<file path="config.mk">
export PLATFORM = asap7
export DESIGN_NAME = vip_axi4_burst_addr_gen
export DESIGN_NICKNAME = d
export VERILOG_FILES = /design/src/rtl/vip_axi4_burst_addr_gen.sv
export SDC_FILE = /design/constraint.sdc
export NUM_CORES = 1
export LEC_CHECK = 0
export BUFFER_PORTS_ARGS = -buffer_cell BUFx4_ASAP7_75t_R
export CORE_MARGIN = 1
export CORE_UTILIZATION = 35
export CORNER = WC
export DETAILED_ROUTE_END_ITERATION = 12
export PLACE_DENSITY = 0.65
export SKIP_CTS_REPAIR_TIMING = 1
export SYNTH_ARGS = -nofsm -noshare
export SYNTH_HDL_FRONTEND = slang
export SYNTH_SLANG_ARGS = --single-unit
</file>
<file path="constraint.sdc">
# times in ps, capacitances in fF
create_clock -name clk -period 1067 [get_ports clk]
set_input_delay 0 -clock clk [delete_from_list [all_inputs] [get_ports clk]]
set_output_delay 0 -clock clk [all_outputs]
set_load 2 [all_outputs]
</file>
<file path="src/rtl/vip_axi4_burst_addr_gen.sv">
// AXI4 burst address generator: validates one AW/AR command per handshake and
// walks it beat by beat (FIXED / INCR / WRAP), emitting address, strobe, index and last.
module vip_axi4_burst_addr_gen #(
  parameter int ID_WIDTH_P   = 4,
  parameter int ADDR_WIDTH_P = 32,
  parameter int DATA_WIDTH_P = 64
) (
  input  logic                    clk,
  input  logic                    rst,
  input  logic                    cmd_valid,
  output logic                    cmd_ready,
  input  logic [ID_WIDTH_P-1:0]   cmd_id,
  input  logic [ADDR_WIDTH_P-1:0] cmd_addr,
  input  logic [7:0]              cmd_len,
  input  logic [2:0]              cmd_size,
  input  logic [1:0]              cmd_burst,
  output logic                    beat_valid,
  input  logic                    beat_ready,
  output logic [ID_WIDTH_P-1:0]   beat_id,
  output logic [ADDR_WIDTH_P-1:0] beat_addr,
  output logic [DATA_WIDTH_P/8-1:0] beat_strb,
  output logic [7:0]              beat_index,
  output logic                    beat_last,
  output logic                    err_valid,
  output logic [3:0]              err_code
);

  localparam int NB  = DATA_WIDTH_P / 8;
  localparam int NBW = $clog2(NB);
  localparam int AW  = ADDR_WIDTH_P;
  localparam int EW  = ADDR_WIDTH_P + 16;

  typedef enum logic {IDLE, BURST} state_e;

  state_e            state_q, state_d;
  logic [ID_WIDTH_P-1:0] id_q, id_d;
  logic [AW-1:0]     addr_q, addr_d, nxt_addr;
  logic [NB-1:0]     strb_q, strb_d;
  logic [7:0]        idx_q, idx_d, len_q, len_d;
  logic              last_q, last_d;
  logic [2:0]        size_q, size_d;
  logic [1:0]        burst_q, burst_d;
  logic [AW-1:0]     wmask_q, wmask_d;
  logic              err_valid_q, err_valid_d;
  logic [3:0]        err_code_q, err_code_d;
  logic [3:0]        cmd_err;
  logic              beat_hs, cmd_hs;

  function automatic logic [AW-1:0] size_mask_f(input logic [2:0] size);
    return (AW'(1) << size) - AW'(1);
  endfunction

  // Lanes run from the byte offset of the address to the end of its S-aligned container.
  function automatic logic [NB-1:0] strb_f(input logic [NBW-1:0] lo, input logic [2:0] size);
    logic [NBW:0]   one_sh;
    logic [NBW-1:0] ml;
    logic [NBW:0]   hi;
    logic [NBW:0]   iv;
    logic [NB-1:0]  s;
    one_sh = (NBW+1)'(1) << size;
    ml     = NBW'(one_sh - (NBW+1)'(1));
    hi     = {1'b0, lo & ~ml} + {1'b0, ml};
    s      = '0;
    for (int i = 0; i < NB; i++) begin
      iv   = (NBW+1)'(i);
      s[i] = (iv >= {1'b0, lo}) && (iv <= hi);
    end
    return s;
  endfunction

  function automatic logic [AW-1:0] next_addr_f(input logic [AW-1:0] addr, input logic [2:0] size,
                                                input logic [1:0] burst, input logic [AW-1:0] wmask);
    logic [AW-1:0] m;
    m = size_mask_f(size);
    case (burst)
      2'b00:   return addr;
      2'b10:   return (addr & ~wmask) | ((addr + m + AW'(1)) & wmask);
      default: return (addr & ~m) + m + AW'(1);
    endcase
  endfunction

  // The page check runs in a wider sum so a wrap past the top of the address space also flags.
  function automatic logic [3:0] check_f(input logic [AW-1:0] addr, input logic [7:0] len,
                                         input logic [2:0] size, input logic [1:0] burst);
    logic [3:0]    e;
    logic [AW-1:0] m;
    logic [EW-1:0] last_byte;
    m         = size_mask_f(size);
    last_byte = EW'(addr & ~m) + ((EW'(len) + EW'(1)) << size) - EW'(1);
    e[0] = size > 3'(NBW);
    e[1] = burst == 2'b11;
    e[2] = ((burst == 2'b10) && !(len == 8'd1 || len == 8'd3 || len == 8'd7 || len == 8'd15)) ||
           ((burst == 2'b10) && ((addr & m) != '0)) ||
           ((burst == 2'b00) && (len > 8'd15));
    e[3] = (burst == 2'b01) && ((last_byte >> 12) != EW'(addr >> 12));
    return e;
  endfunction

  always_comb begin
    state_d     = state_q;
    id_d        = id_q;
    addr_d      = addr_q;
    strb_d      = strb_q;
    idx_d       = idx_q;
    last_d      = last_q;
    len_d       = len_q;
    size_d      = size_q;
    burst_d     = burst_q;
    wmask_d     = wmask_q;
    err_valid_d = 1'b0;
    err_code_d  = '0;
    cmd_err     = check_f(cmd_addr, cmd_len, cmd_size, cmd_burst);
    nxt_addr    = next_addr_f(addr_q, size_q, burst_q, wmask_q);
    beat_hs     = (state_q == BURST) && beat_ready;
    cmd_ready   = !rst && ((state_q == IDLE) || (beat_hs && last_q));
    cmd_hs      = cmd_valid && cmd_ready;

    if (beat_hs) begin
      if (last_q) begin
        state_d = IDLE;
      end else begin
        addr_d = nxt_addr;
        strb_d = strb_f(nxt_addr[NBW-1:0], size_q);
        idx_d  = idx_q + 8'd1;
        last_d = (idx_q + 8'd1) == len_q;
      end
    end

    if (cmd_hs) begin
      if (|cmd_err) begin
        err_valid_d = 1'b1;
        err_code_d  = cmd_err;
      end else begin
        state_d = BURST;
        id_d    = cmd_id;
        addr_d  = cmd_addr;
        strb_d  = strb_f(cmd_addr[NBW-1:0], cmd_size);
        idx_d   = 8'd0;
        last_d  = cmd_len == 8'd0;
        len_d   = cmd_len;
        size_d  = cmd_size;
        burst_d = cmd_burst;
        wmask_d = ((AW'(cmd_len) + AW'(1)) << cmd_size) - AW'(1);
      end
    end
  end

  always_ff @(posedge clk) begin
    if (rst) begin
      state_q     <= IDLE;
      id_q        <= '0;
      addr_q      <= '0;
      strb_q      <= '0;
      idx_q       <= '0;
      last_q      <= 1'b0;
      len_q       <= '0;
      size_q      <= '0;
      burst_q     <= '0;
      wmask_q     <= '0;
      err_valid_q <= 1'b0;
      err_code_q  <= '0;
    end else begin
      state_q     <= state_d;
      id_q        <= id_d;
      addr_q      <= addr_d;
      strb_q      <= strb_d;
      idx_q       <= idx_d;
      last_q      <= last_d;
      len_q       <= len_d;
      size_q      <= size_d;
      burst_q     <= burst_d;
      wmask_q     <= wmask_d;
      err_valid_q <= err_valid_d;
      err_code_q  <= err_code_d;
    end
  end

  assign beat_valid = state_q == BURST;
  assign beat_id    = id_q;
  assign beat_addr  = addr_q;
  assign beat_strb  = strb_q;
  assign beat_index = idx_q;
  assign beat_last  = last_q;
  assign err_valid  = err_valid_q;
  assign err_code   = err_code_q;

endmodule

</file>
==> results by group, run 1 <==
Critical path
  – Worst path most repeated cell: OR4x1
  – Crit path cell chain: OA21x2 -> AO21x1 -> AO221x1 -> AO21x1 -> OR4x1 -> OR4x1 -> OR5x1 -> OR3x1 -> OR4x1 -> OR4x1 -> XNOR2x1 -> AND2x2 -> OA21x2
  – Setup slack, reg-to-reg: between 100 and 150 ps
  – Data required, critical path: roughly 1100 ps
  – CP startpoint: size_q[0]$_SDFFE_PP0P_
  – Worst setup path endpoint: beat_addr[29]$_SDFF_PP0_
  – CP max-delay cell: DFFHQNx1
  – CP arrival: ~1000 ps
  – Critical Path Start Type: flip-flop
  – Endpoint class of the critical path: flip-flop
  – CP Class: flip-flop to flip-flop
  – Worst Path Max Fanout: 9
  – Crit path largest cell delay: ~120 ps
  – Critical R2R Launch: size_q[0]$_SDFFE_PP0P_
  – R2R Path End: beat_addr[29]$_SDFF_PP0_
  – Worst R2R Path Depth: 13

Synthesis
  – Yosys cell types: 47
  – Post-Synthesis Cell Area: around 120 sq um
  – Gate Count Post-Synth: 1034
  – Most common cell in the netlist: INVx1
  – Top cells by area, synth: DFFHQNx1 (21%), OA21x2 (6.2%), AND2x2 (5.9%), XNOR2x2 (5.5%), OR3x1 (4.6%)
  – Synth warnings: 1
  – Synth Register Bits: 87
  – Async set-reset flop share out of synthesis: 0%
  – Share of the synthesized area in the top cell type: a little over a fifth
  – Post-synthesis sequential area ratio: a little over a fifth
  – Avg Cell Area, Syn: 0.117 sq um
  – Leading area contributor after synthesis: DFFHQNx1
  – Post-synth top cells: INVx1 (97), DFFHQNx1 (87), AND2x2 (81)
  – Main synth FF type: DFFHQNx1
  – Syn Nets: about 1100

Global route
  – GRT Total Usage: under 10%
  – Vias in the first global route: approximately 8300
  – Global-route wire length before repair: between 4 and 5 mm
  – Grt ovf: 0
  – Largest net degree at the start of global routing: between 50 and 60

Floorplan
  – Core area: about 340 sq um
  – Row count: roughly 70
  – Die Span Y: 20.6 microns
  – Starting Density: ~35%
  – Die W: slightly above 20 microns
  – Die Area: around 420 sq um
  – Ports: 113

Clock network
  – Clk buf depth: 2
  – H-tree depth: 3
  – Clock tree root buffer cell: BUFx4
  – CTS tree: built
  – TritonCTS buffer count: 9
  – Clk sinks: a little under 90
  – Clk Latency, worst-skew pair: between 90 and 100 ps
  – Clock slew at reported path FFs: 44 ps

Timing
  – Post-route minimum period: 924 ps
  – Max Freq: 1080 MHz
  – Worst Tran Pin Value: roughly 230 ps
  – Max Slew Vio Count: 0
  – Max-slew headroom: 26.8%
  – RSZ-0062 raised after global routing: false
  – Skew final: roughly 7.7 ps
  – Count of final hold-check violations: 0
  – TNS Setup: 0 ps
  – Final setup viols: 0
  – Tcrit/Tclk final: around 87%
  – Fin Hold WS: ~5.8 ps

Pwr
  – LEAKAGE: 1.86 uW
  – Peak VDD IR: roughly 0.48 mV
  – Pwr dens: 1490 nW/um^2

Routing
  – Via count: roughly 9800
  – DR vias/cell: ~7.6
  – DR DRC count: 0
  – Post-route ant nets: 0
  – Drt pass-1 iters: 4
  – Drt total wl: around 2.9 mm
  – Routed WL per cell: between 2 and 2.5 microns
  – Drt first-iter violations: about 260

Layout
  – N_diodes: 0
  – Layout cell share with drive strength beyond 1: between 40% and 50%
  – P&R area growth vs syn: 13.4%
  – Fin util: between 40% and 50%
  – Fin area: around 140 sq um
  – Fillcell total: around 1700
  – Layout Nets: roughly 1200

Job
  – Max-cap violations: 0

Place
  – Routability Congestion: 0.595
  – Final HPWL DP: between 2 and 2.5 mm
  – Dpl cell area: around 130 sq um
  – Count of buffers from port buffering: about 110

Status
  – Status: finished clean

Worst hold path
  – Hold WC Path Type: input port to flip-flop
-- cell type report --
class                           instances  area [sq um]  area share [%]
Multi-Input combinational cell        747          81.8            59.8
Sequential cell                        87          25.4            18.5
Timing Repair Buffer                  217          19.3            14.1
Inverter                               97          4.26            3.11
Tap cell                              136          3.97            2.90
Clock buffer                           12          1.44            1.06
Clock inverter                          4         0.612           0.448
-- state kept, by name, indices dropped and copies added (netlist names) --
register / cells
err_valid: 1
err_code: 4
beat_index: 8
beat_addr: 32
burst_q: 2
beat_valid: 1
len_q: 8
beat_id: 4
beat_last: 1
wmask_q: 15
size_q: 3
beat_strb: 8
-- metrics by stage --
step	total power [uW]	setup WS (ps)	std cells
2_1_floorplan	142	181	1034
3_3_place_gp	153	124	1194
3_5_place_dp	153	115	1194
4_1_cts	200	146	1210
5_1_grt	210	125	1300
6_report	204	143	1300
-- cell usage in the layout (no fill, tap or decap), types with 13 or more instances in the layout --
cell	instances
BUFx4	121
DFFHQNx1	87
NOR2x1	27
AND3x1	61
OR4x1	39
NAND2x1	60
AND4x1	13
OR3x1	64
AND2x2	81
OA21x2	73
OAI21x1	28
AO21x1	51
OA211x2	45
AO221x1	15
OR2x2	28
XNOR2x2	41
INVx1	96
BUFx2	100
-- logic make-up (layout without fill, tap and decap cells) --
group | count (synthesis) | count (layout) | synth area share, %
XOR/XNOR | 54 | 54 | 7.22
buffers and inverters | 200 | 330 | 11.1
AO/OA/AOI/OAI | 286 | 286 | 28.7
AND/OR/NAND/NOR | 407 | 407 | 31.9
flip-flops | 87 | 87 | 21.0
-- worst min-delay path by stage --
stage	slack, ps	startpoint	end	cells past startpoint
after CTS	-65	cmd_valid	err_code[0]$_SDFF_PP0_	2
final	6	cmd_burst[0]	err_code[2]$_SDFF_PP0_	5
after global placement	47	cmd_valid	err_code[0]$_SDFF_PP0_	2
after global routing	1	cmd_len[5]	len_q[5]$_SDFFE_PP0P_	3
after detailed placement	47	cmd_valid	err_code[0]$_SDFF_PP0_	2
after floorplan	3	cmd_burst[1]	err_code[1]$_SDFF_PP0_	1
-- worst max-delay path: cells and delay by family, from the launching register on --
family	cells	cell delay [ps]
AOI/OAI and AO/OA	5	235
xor gates and xnor gates	1	21
DFF	1	125
and+or+nand+nor	7	520
-- power breakdown --
| group | internal (uW) | total, uW | switching, uW |
|---|---|---|---|
| combinational | 36.3 | 73.8 | 35.9 |
| clock | 21.3 | 49.5 | 28.1 |
| sequential | 78.5 | 80.5 | 1.76 |
-- per-layer routing --
metal | global-route usage [%] | up-vias | routed length (microns)
M1 | - | 3887 | -
M2 | 19.2 | 5321 | 1200
M3 | 15.3 | 535 | 1400
M4 | 1.73 | 72 | 258
M5 | 1.74 | 0 | 58
M6 | 0 | 0 | 0
M7 | 0 | - | 0
No activity file was read; power rests on OpenSTA's default activity.
==> inputs of run 2 (changes only) <==
--- a/config.mk
+++ b/config.mk
@@ -9,8 +9,9 @@
 export CORE_MARGIN = 1
 export CORE_UTILIZATION = 35
 export CORNER = WC
+export CTS_BUF_LIST = BUFx8_ASAP7_75t_R
 export DETAILED_ROUTE_END_ITERATION = 12
-export PLACE_DENSITY = 0.65
+export PLACE_DENSITY = 0.67
 export SKIP_CTS_REPAIR_TIMING = 1
 export SYNTH_ARGS = -nofsm -noshare
 export SYNTH_HDL_FRONTEND = slang
==> constraint.sdc (replaced) <==
# times in ps, capacitances in fF
create_clock -name clk -period 750 [get_ports clk]
set_input_delay 0 -clock clk [delete_from_list [all_inputs] [get_ports clk]]
set_output_delay 0 -clock clk [all_outputs]
set_load 2 [all_outputs]
==> run 2 against run 1 <==
Compared with the run above:
- via count rose by 5.0%
- setup slack got worse by 180 ps
- the flow now finishes with violations (setup timing)
- global-route usage rose by 0.31 points
- clock skew fell by 2.1 ps
- fmax rose by 17%
- flip-flop and latch count did not move
==> results by group, run 2 (synthesis results as in run 1) <==
Critical path
  – Worst path most repeated cell: OR4x1 (unchanged)
  – CP arrival: 850 ps (was 1002 ps)
  – R2R Path End: beat_addr[31]$_SDFF_PP0_ (was beat_addr[29]$_SDFF_PP0_)
  – Crit path largest cell delay: 96 ps (was 125 ps)
  – Critical R2R Launch: size_q[0]$_SDFFE_PP0P_ (unchanged)
  – Endpoint class of the critical path: flip-flop (unchanged)
  – CP Class: flip-flop to flip-flop (unchanged)
  – Crit-path leading delay family: simple AND/OR/NAND/NOR gates (unchanged)
  – Worst R2R Path Depth: 13 (unchanged)
  – Setup slack, reg-to-reg: -41 ps (was 143 ps)
  – Data required, critical path: 809 ps (was 1145 ps)
  – Worst Path Max Fanout: 5 (was 9)
  – CP max-delay cell: DFFHQNx1 (unchanged)
  – Critical Path Start Type: flip-flop (unchanged)
  – Crit path cell chain: OA21x2 -> AO21x1 -> AO221x1 -> AO21x1 -> OR4x1 -> OR4x1 -> OR5x1 -> OR3x1 -> OR4x1 -> OR3x1 -> XNOR2x1 -> NAND2x1 -> OA211x2 (was OA21x2 -> AO21x1 -> AO221x1 -> AO21x1 -> OR4x1 -> OR4x1 -> OR5x1 -> OR3x1 -> OR4x1 -> OR4x1 -> XNOR2x1 -> AND2x2 -> OA21x2)
  – CP bufs+invs: 0 (unchanged)

Timing
  – Final setup viols: 7 (was 0)
  – RSZ-0062 raised after global routing: true (was false)
  – Max Freq: 1260 MHz (was 1080 MHz)
  – Worst Tran Pin Value: 231 ps (was 234 ps)
  – Tcrit/Tclk final: 105% (was 86.6%)
  – Skew final: 5.56 ps (was 7.66 ps)
  – TNS Setup: -178 ps (was 0 ps)
  – Count of final hold-check violations: 0 (unchanged)
  – Max Slew Vio Count: 0 (unchanged)
  – Max-slew headroom: 27.8% (was 26.8%)
  – Post-route minimum period: 791 ps (was 924 ps)
  – Setup WS post-layout: -40.7 ps (was 143 ps)

Floorplan
  – Starting Density: 35.5% (unchanged)
  – Core area: 340 sq um (unchanged)
  – Row count: 68 (unchanged)
  – Die W: 20.6 microns (unchanged)
  – Die Area: 423 sq um (unchanged)
  – Die Span Y: 20.6 microns (unchanged)
  – Ports: 113 (unchanged)

Global route
  – Global-route wire length before repair: 4.55 mm (was 4.33 mm)
  – Largest net degree at the start of global routing: 46 (was 51)
  – GRT Total Usage: 8.14% (was 7.83%)
  – Vias in the first global route: 9003 (was 8266)
  – Grt ovf: 0 (unchanged)

Pwr
  – Pwr dens: 2120 nW/um^2 (was 1490 nW/um^2)
  – LEAKAGE: 2.09 uW (was 1.86 uW)
  – Peak VDD IR: 0.867 mV (was 0.483 mV)

Routing
  – DR DRC count: 0 (unchanged)
  – DR vias/cell: 7.35 (was 7.55)
  – Routed WL per cell: 2.09 microns (was 2.25 microns)
  – Post-route ant nets: 0 (unchanged)
  – Via count: 10300 (was 9815)
  – Drt total wl: 2.93 mm (was 2.92 mm)
  – Drt first-iter violations: 293 (was 257)
  – Drt pass-1 iters: 4 (unchanged)

Layout
  – Most frequent cells in the layout: BUFx2 (163), BUFx4 (112), INVx1 (96) (was BUFx4 (121), BUFx2 (100), INVx1 (96))
  – Layout Nets: 1316 (was 1212)
  – Layout cell share with drive strength beyond 1: 51.1% (was 46.6%)
  – Fillcell total: 1704 (was 1746)
  – Commonest non-fill, non-tap cell in the layout: BUFx2 (was BUFx4)
  – Number of flip-flops in the largest register: 32 (unchanged)
  – N_diodes: 0 (unchanged)
  – P&R area growth vs syn: 21.7% (was 13.4%)
  – Fin area: 147 sq um (was 137 sq um)
  – Non-Filler Instances: 1403 (was 1300)

Clock network
  – H-tree depth: 3 (unchanged)
  – Clk Latency, worst-skew pair: 80 ps (was 98 ps)
  – TritonCTS buffer count: 9 (unchanged)
  – Clk buf depth: 2 (unchanged)
  – CTS tree: built (unchanged)
  – Clock tree root buffer cell: BUFx8 (was BUFx4)
  – Clock slew at reported path FFs: 29 ps (was 44 ps)
  – Clk sinks: 87 (unchanged)

Job
  – Max-cap violations: 0 (unchanged)

Place
  – Count of buffers from port buffering: 112 (unchanged)
  – Final HPWL DP: 2.37 mm (was 2.21 mm)
  – Routability Congestion: 0.590 (was 0.595)
  – Dpl cell area: 142 sq um (was 128 sq um)
  – DP Cell Count: 1352 (was 1194)

Worst hold path
  – Hold WC Path Type: input port to flip-flop (unchanged)
  – Hold_sp: cmd_size[2] (was cmd_burst[0])
  – Worst hold path depth: 3 (was 5)
  – Worst Hold End: err_code[0]$_SDFF_PP0_ (was err_code[2]$_SDFF_PP0_)

Status
  – Failing checks: setup timing
  – Status: finished, violations left (was finished clean)
run 2: area by class of cell:
class,instances,area (sq um),share of cell area (%)
Clock buffer,10,1.75,1.19
Timing Repair Buffer,321,28.5,19.4
Multi-Input combinational cell,747,82.5,56.2
Sequential cell,87,25.4,17.3
Tap cell,136,3.97,2.70
Inverter,97,4.26,2.90
Clock inverter,5,0.408,0.278
run 2: worst max-delay path by stage:
stage	start	end	slack (ps)	cells past startpoint
after floorplan	size_q[1]$_SDFFE_PP0P_	beat_addr[31]$_SDFF_PP0_	-125	15
after global placement	cmd_len[0]	beat_strb[1]$_SDFF_PP0_	-41	16
after detailed placement	cmd_len[0]	beat_strb[1]$_SDFF_PP0_	-42	16
after CTS	size_q[0]$_SDFFE_PP0P_	beat_addr[31]$_SDFF_PP0_	-38	13
after global routing	size_q[0]$_SDFFE_PP0P_	beat_addr[31]$_SDFF_PP0_	-60	13
final	size_q[0]$_SDFFE_PP0P_	beat_addr[31]$_SDFF_PP0_	-41	13
run 2: per-layer routing:
metal	track usage, %	share of wire (%)	vias up	wire length (microns)
M1	-	-	4093	-
M6	0	0	0	0
M7	0	0	-	0
M3	16.1	48	562	1410
M4	1.57	8.3	67	242
M2	20.3	42	5587	1220
M5	1.44	1.8	0	52
run 2: worst reg2reg max path: stages, from the launching register on:
cell and delay [ps]:
DFFHQNx1 96, OA21x2 44, AO21x1 36, AO221x1 53
AO21x1 39, OR4x1 63, OR4x1 66, OR5x1 83
OR3x1 54, OR4x1 80, OR3x1 62, XNOR2x1 37
NAND2x1 16, OA211x2 40
run 2: metrics by stage:
stage / worst slack [ps] / utilization, % / hold slack (ps) / total power (uW)
global placement: -40.9 / 41.7 / 51.0 / 233
floorplan: -125 / - / 2.86 / 203
finish: -40.7 / 43.2 / 1.97 / 310
detailed placement: -42.3 / 41.7 / 51.5 / 234
global route: -60.4 / 43.2 / 0.623 / 319
CTS: -38.0 / 42.4 / -37.9 / 308
run 2: where the power goes:
group	total, uW	internal, uW	leakage (uW)	switching (uW)
clock network	77.8	37.8	0.0394	39.9
registers	115	113	0.222	2.28
logic	118	61.9	1.83	53.9
total	310	212	2.09	96.1
==> inputs of run 3 (changes only) <==
--- a/config.mk
+++ b/config.mk
@@ -12,7 +12,7 @@
 export CTS_BUF_LIST = BUFx8_ASAP7_75t_R
 export DETAILED_ROUTE_END_ITERATION = 12
 export PLACE_DENSITY = 0.67
-export SKIP_CTS_REPAIR_TIMING = 1
+export SKIP_LAST_GASP = 1
 export SYNTH_ARGS = -nofsm -noshare
 export SYNTH_HDL_FRONTEND = slang
 export SYNTH_SLANG_ARGS = --single-unit
==> run 3 against run 2 <==
Compared with the run above:
- the flow still finishes with violations (setup timing)
- combinational power is essentially flat
- via count is 0.78% lower
- hold slack better by 0.17 ps
- register-to-register slack barely moved
- flip-flop and latch count did not move
- clock power down 0.5%
- fmax barely moved
- wire length decreased by 0.20%
- first-iteration DRC count fell by 11%
- core utilization is essentially flat
- sequential share of layout area about the same
- critical path type unchanged
- critical endpoint unchanged
- largest cell class unchanged
==> results by group, run 3 (synthesis results as in run 1) <==
Clock network
  – Clock slew at reported path FFs: 29 ps (about the same)
  – CTS tree: built (unchanged)
  – Clock tree root buffer cell: BUFx8 (unchanged)
  – Clk buf depth: 2 (unchanged)
  – H-tree depth: 3 (unchanged)
  – Clk sinks: 87 (unchanged)
  – TritonCTS buffer count: 9 (unchanged)
  – Clk Latency, worst-skew pair: 79 ps (was 80 ps)

Place
  – DP Cell Count: 1352 (unchanged)
  – Count of buffers from port buffering: 112 (unchanged)
  – Routability Congestion: 0.590 (unchanged)
  – Place WS: -42.3 ps (unchanged)
  – Final HPWL DP: 2.37 mm (unchanged)

Routing
  – Via count: 10200 (was 10300)
  – Drt first-iter violations: 262 (was 293)
  – Routed WL per cell: 2.08 microns (was 2.09 microns)
  – Drt total wl: 2.93 mm (about the same)
  – DR DRC count: 0 (unchanged)
  – DR vias/cell: 7.28 (was 7.35)
  – Post-route ant nets: 0 (unchanged)
  – Drt pass-1 iters: 4 (unchanged)

Critical path
  – Data required, critical path: 808 ps (was 809 ps)
  – Worst Path Max Fanout: 5 (unchanged)
  – CP Class: flip-flop to flip-flop (unchanged)
  – Endpoint class of the critical path: flip-flop (unchanged)
  – CP arrival: 848 ps (was 850 ps)
  – Critical Path Start Type: flip-flop (unchanged)

Layout
  – Number of flip-flops in the largest register: 32 (unchanged)
  – N_diodes: 0 (unchanged)
  – P&R area growth vs syn: 21.8% (was 21.7%)
  – Non-Filler Instances: 1405 (was 1403)
  – Layout Nets: 1318 (was 1316)
  – Layout cell share with drive strength beyond 1: 51.1% (about the same)
  – Commonest non-fill, non-tap cell in the layout: BUFx2 (unchanged)
  – Most frequent cells in the layout: BUFx2 (165), BUFx4 (112), INVx1 (96) (was BUFx2 (163), BUFx4 (112), INVx1 (96))
  – Fin util: 43.2% (about the same)

Pwr
  – Pwr dens: 2110 nW/um^2 (was 2120 nW/um^2)
  – Gate power share: 37.9% (about the same)
  – LEAKAGE: 2.10 uW (was 2.09 uW)
  – Switching Power: 95.7 uW (was 96.1 uW)
  – Peak VDD IR: 0.866 mV (was 0.867 mV)
  – Clock power share: 24.9% (was 25.0%)
  – Switching part of the total power: 30.9% (about the same)
  – Sequential share of power: 37.1% (about the same)
  – Tot Pwr: 310 uW (about the same)
  – Internal power: 212 uW (about the same)

Status
  – Failing checks: setup timing (unchanged)
  – Status: finished, violations left (unchanged)

Global route
  – M2 usage: 20.6% (was 20.3%)
  – Global-route wire length before repair: 4.62 mm (was 4.55 mm)
  – Vias in the first global route: 9160 (was 9003)
  – GRT M3 Usage: 16.3% (was 16.1%)
  – Grt ovf: 0 (unchanged)
  – GRT Total Usage: 8.24% (was 8.14%)
  – Grt M4 use: 1.55% (was 1.57%)
  – GRT Max-Usage Layer: M2 (unchanged)
  – Largest net degree at the start of global routing: 46 (unchanged)

Floorplan
  – Starting Density: 35.5% (unchanged)
  – Core area: 340 sq um (unchanged)
  – Ports: 113 (unchanged)
  – Die Area: 423 sq um (unchanged)
  – Row count: 68 (unchanged)
  – Die W: 20.6 microns (unchanged)
  – Die Span Y: 20.6 microns (unchanged)

Timing
  – Post-route minimum period: 790 ps (was 791 ps)
  – Final setup viols: 7 (unchanged)
  – Max Slew Vio Count: 0 (unchanged)
  – Skew final: 5.66 ps (was 5.56 ps)
  – Count of final hold-check violations: 0 (unchanged)
  – Max-slew headroom: 27.7% (was 27.8%)
  – Tcrit/Tclk final: 105% (about the same)
  – Max Freq: 1270 MHz (was 1260 MHz)
  – RSZ-0062 raised after global routing: true (unchanged)
  – Fin Hold WS: 2.14 ps (was 1.97 ps)
  – Setup WS post-layout: -40.1 ps (was -40.7 ps)
  – Worst Tran Pin Value: 231 ps (about the same)

Worst hold path
  – Hold WC Path Type: input port to flip-flop (unchanged)

Job
  – Max-cap violations: 0 (unchanged)
==> run 3: changes by cell type in the layout (fill, tap and decap cells not counted), sizes merged <==
| cell | change |
|---|---|
| BUF | +2 |
==> run 3: path summary, 6_finish.rpt <==
check,start,endpoint,slack (ps),depth (start not counted)
worst max register to register,size_q[0]$_SDFFE_PP0P_,beat_addr[31]$_SDFF_PP0_,-40,13
worst min-delay path,cmd_size[2],err_code[0]$_SDFF_PP0_,2,3
worst min register to register,wmask_q[11]$_SDFFE_PP0P_,wmask_q[11]$_SDFFE_PP0P_,81,1
worst max-delay path,size_q[0]$_SDFFE_PP0P_,beat_addr[31]$_SDFF_PP0_,-40,13
==> run 3: critical path: stages (launching register included) <==
cell and delay, ps:
DFFHQNx1 96, OA21x2 44, AO21x1 36, AO221x1 52
AO21x1 40, OR4x1 63, OR4x1 65, OR5x1 83
OR3x1 54, OR4x1 80, OR3x1 62, XNOR2x1 37
NAND2x1 16, OA211x2 40
==> run 3: per-stage QoR <==
step	area, sq um	setup TNS (ps)
global route	147	-335
finish	147	-175
floorplan	123	-2854
detailed placement	142	-2016
global placement	142	-1757
CTS	147	-154
==> run 3: layout make-up <==
type	count	area, sq um
Sequential cell	87	25.4
Fill cell	1705	193
Multi-Input combinational cell	747	82.5
Tap cell	136	3.97
Inverter	97	4.26
Clock buffer	10	1.75
Timing Repair Buffer	323	28.6
Clock inverter	5	0.408
==> run 3: power by group through the flow <==
stage | Sequential, uW | Combinational (uW) | Clock, uW
CTS | 115 | 118 | 78.1
finish | 115 | 118 | 77.4
detailed placement | 119 | 115 | 0
floorplan | 119 | 84.7 | 0
global placement | 119 | 114 | 0
global route | 115 | 123 | 81.5
==> run 3: metal layers <==
layer / share of wire, % / routed length (microns)
M6: 0 / 0
M2: 42 / 1220
M3: 48 / 1410
M5: 1.7 / 51
M7: 0 / 0
M4: 8.3 / 243
==> run 3: repair_timing <==
item / in CTS / in global routing
pin swaps: 1 / 1
gates resized for setup: 1 / 0
hold buffers: 33 / 1
setup endpoints to repair: 7 / 8
setup buffers: 2 / 3
hold endpoints to repair: 34 / 1
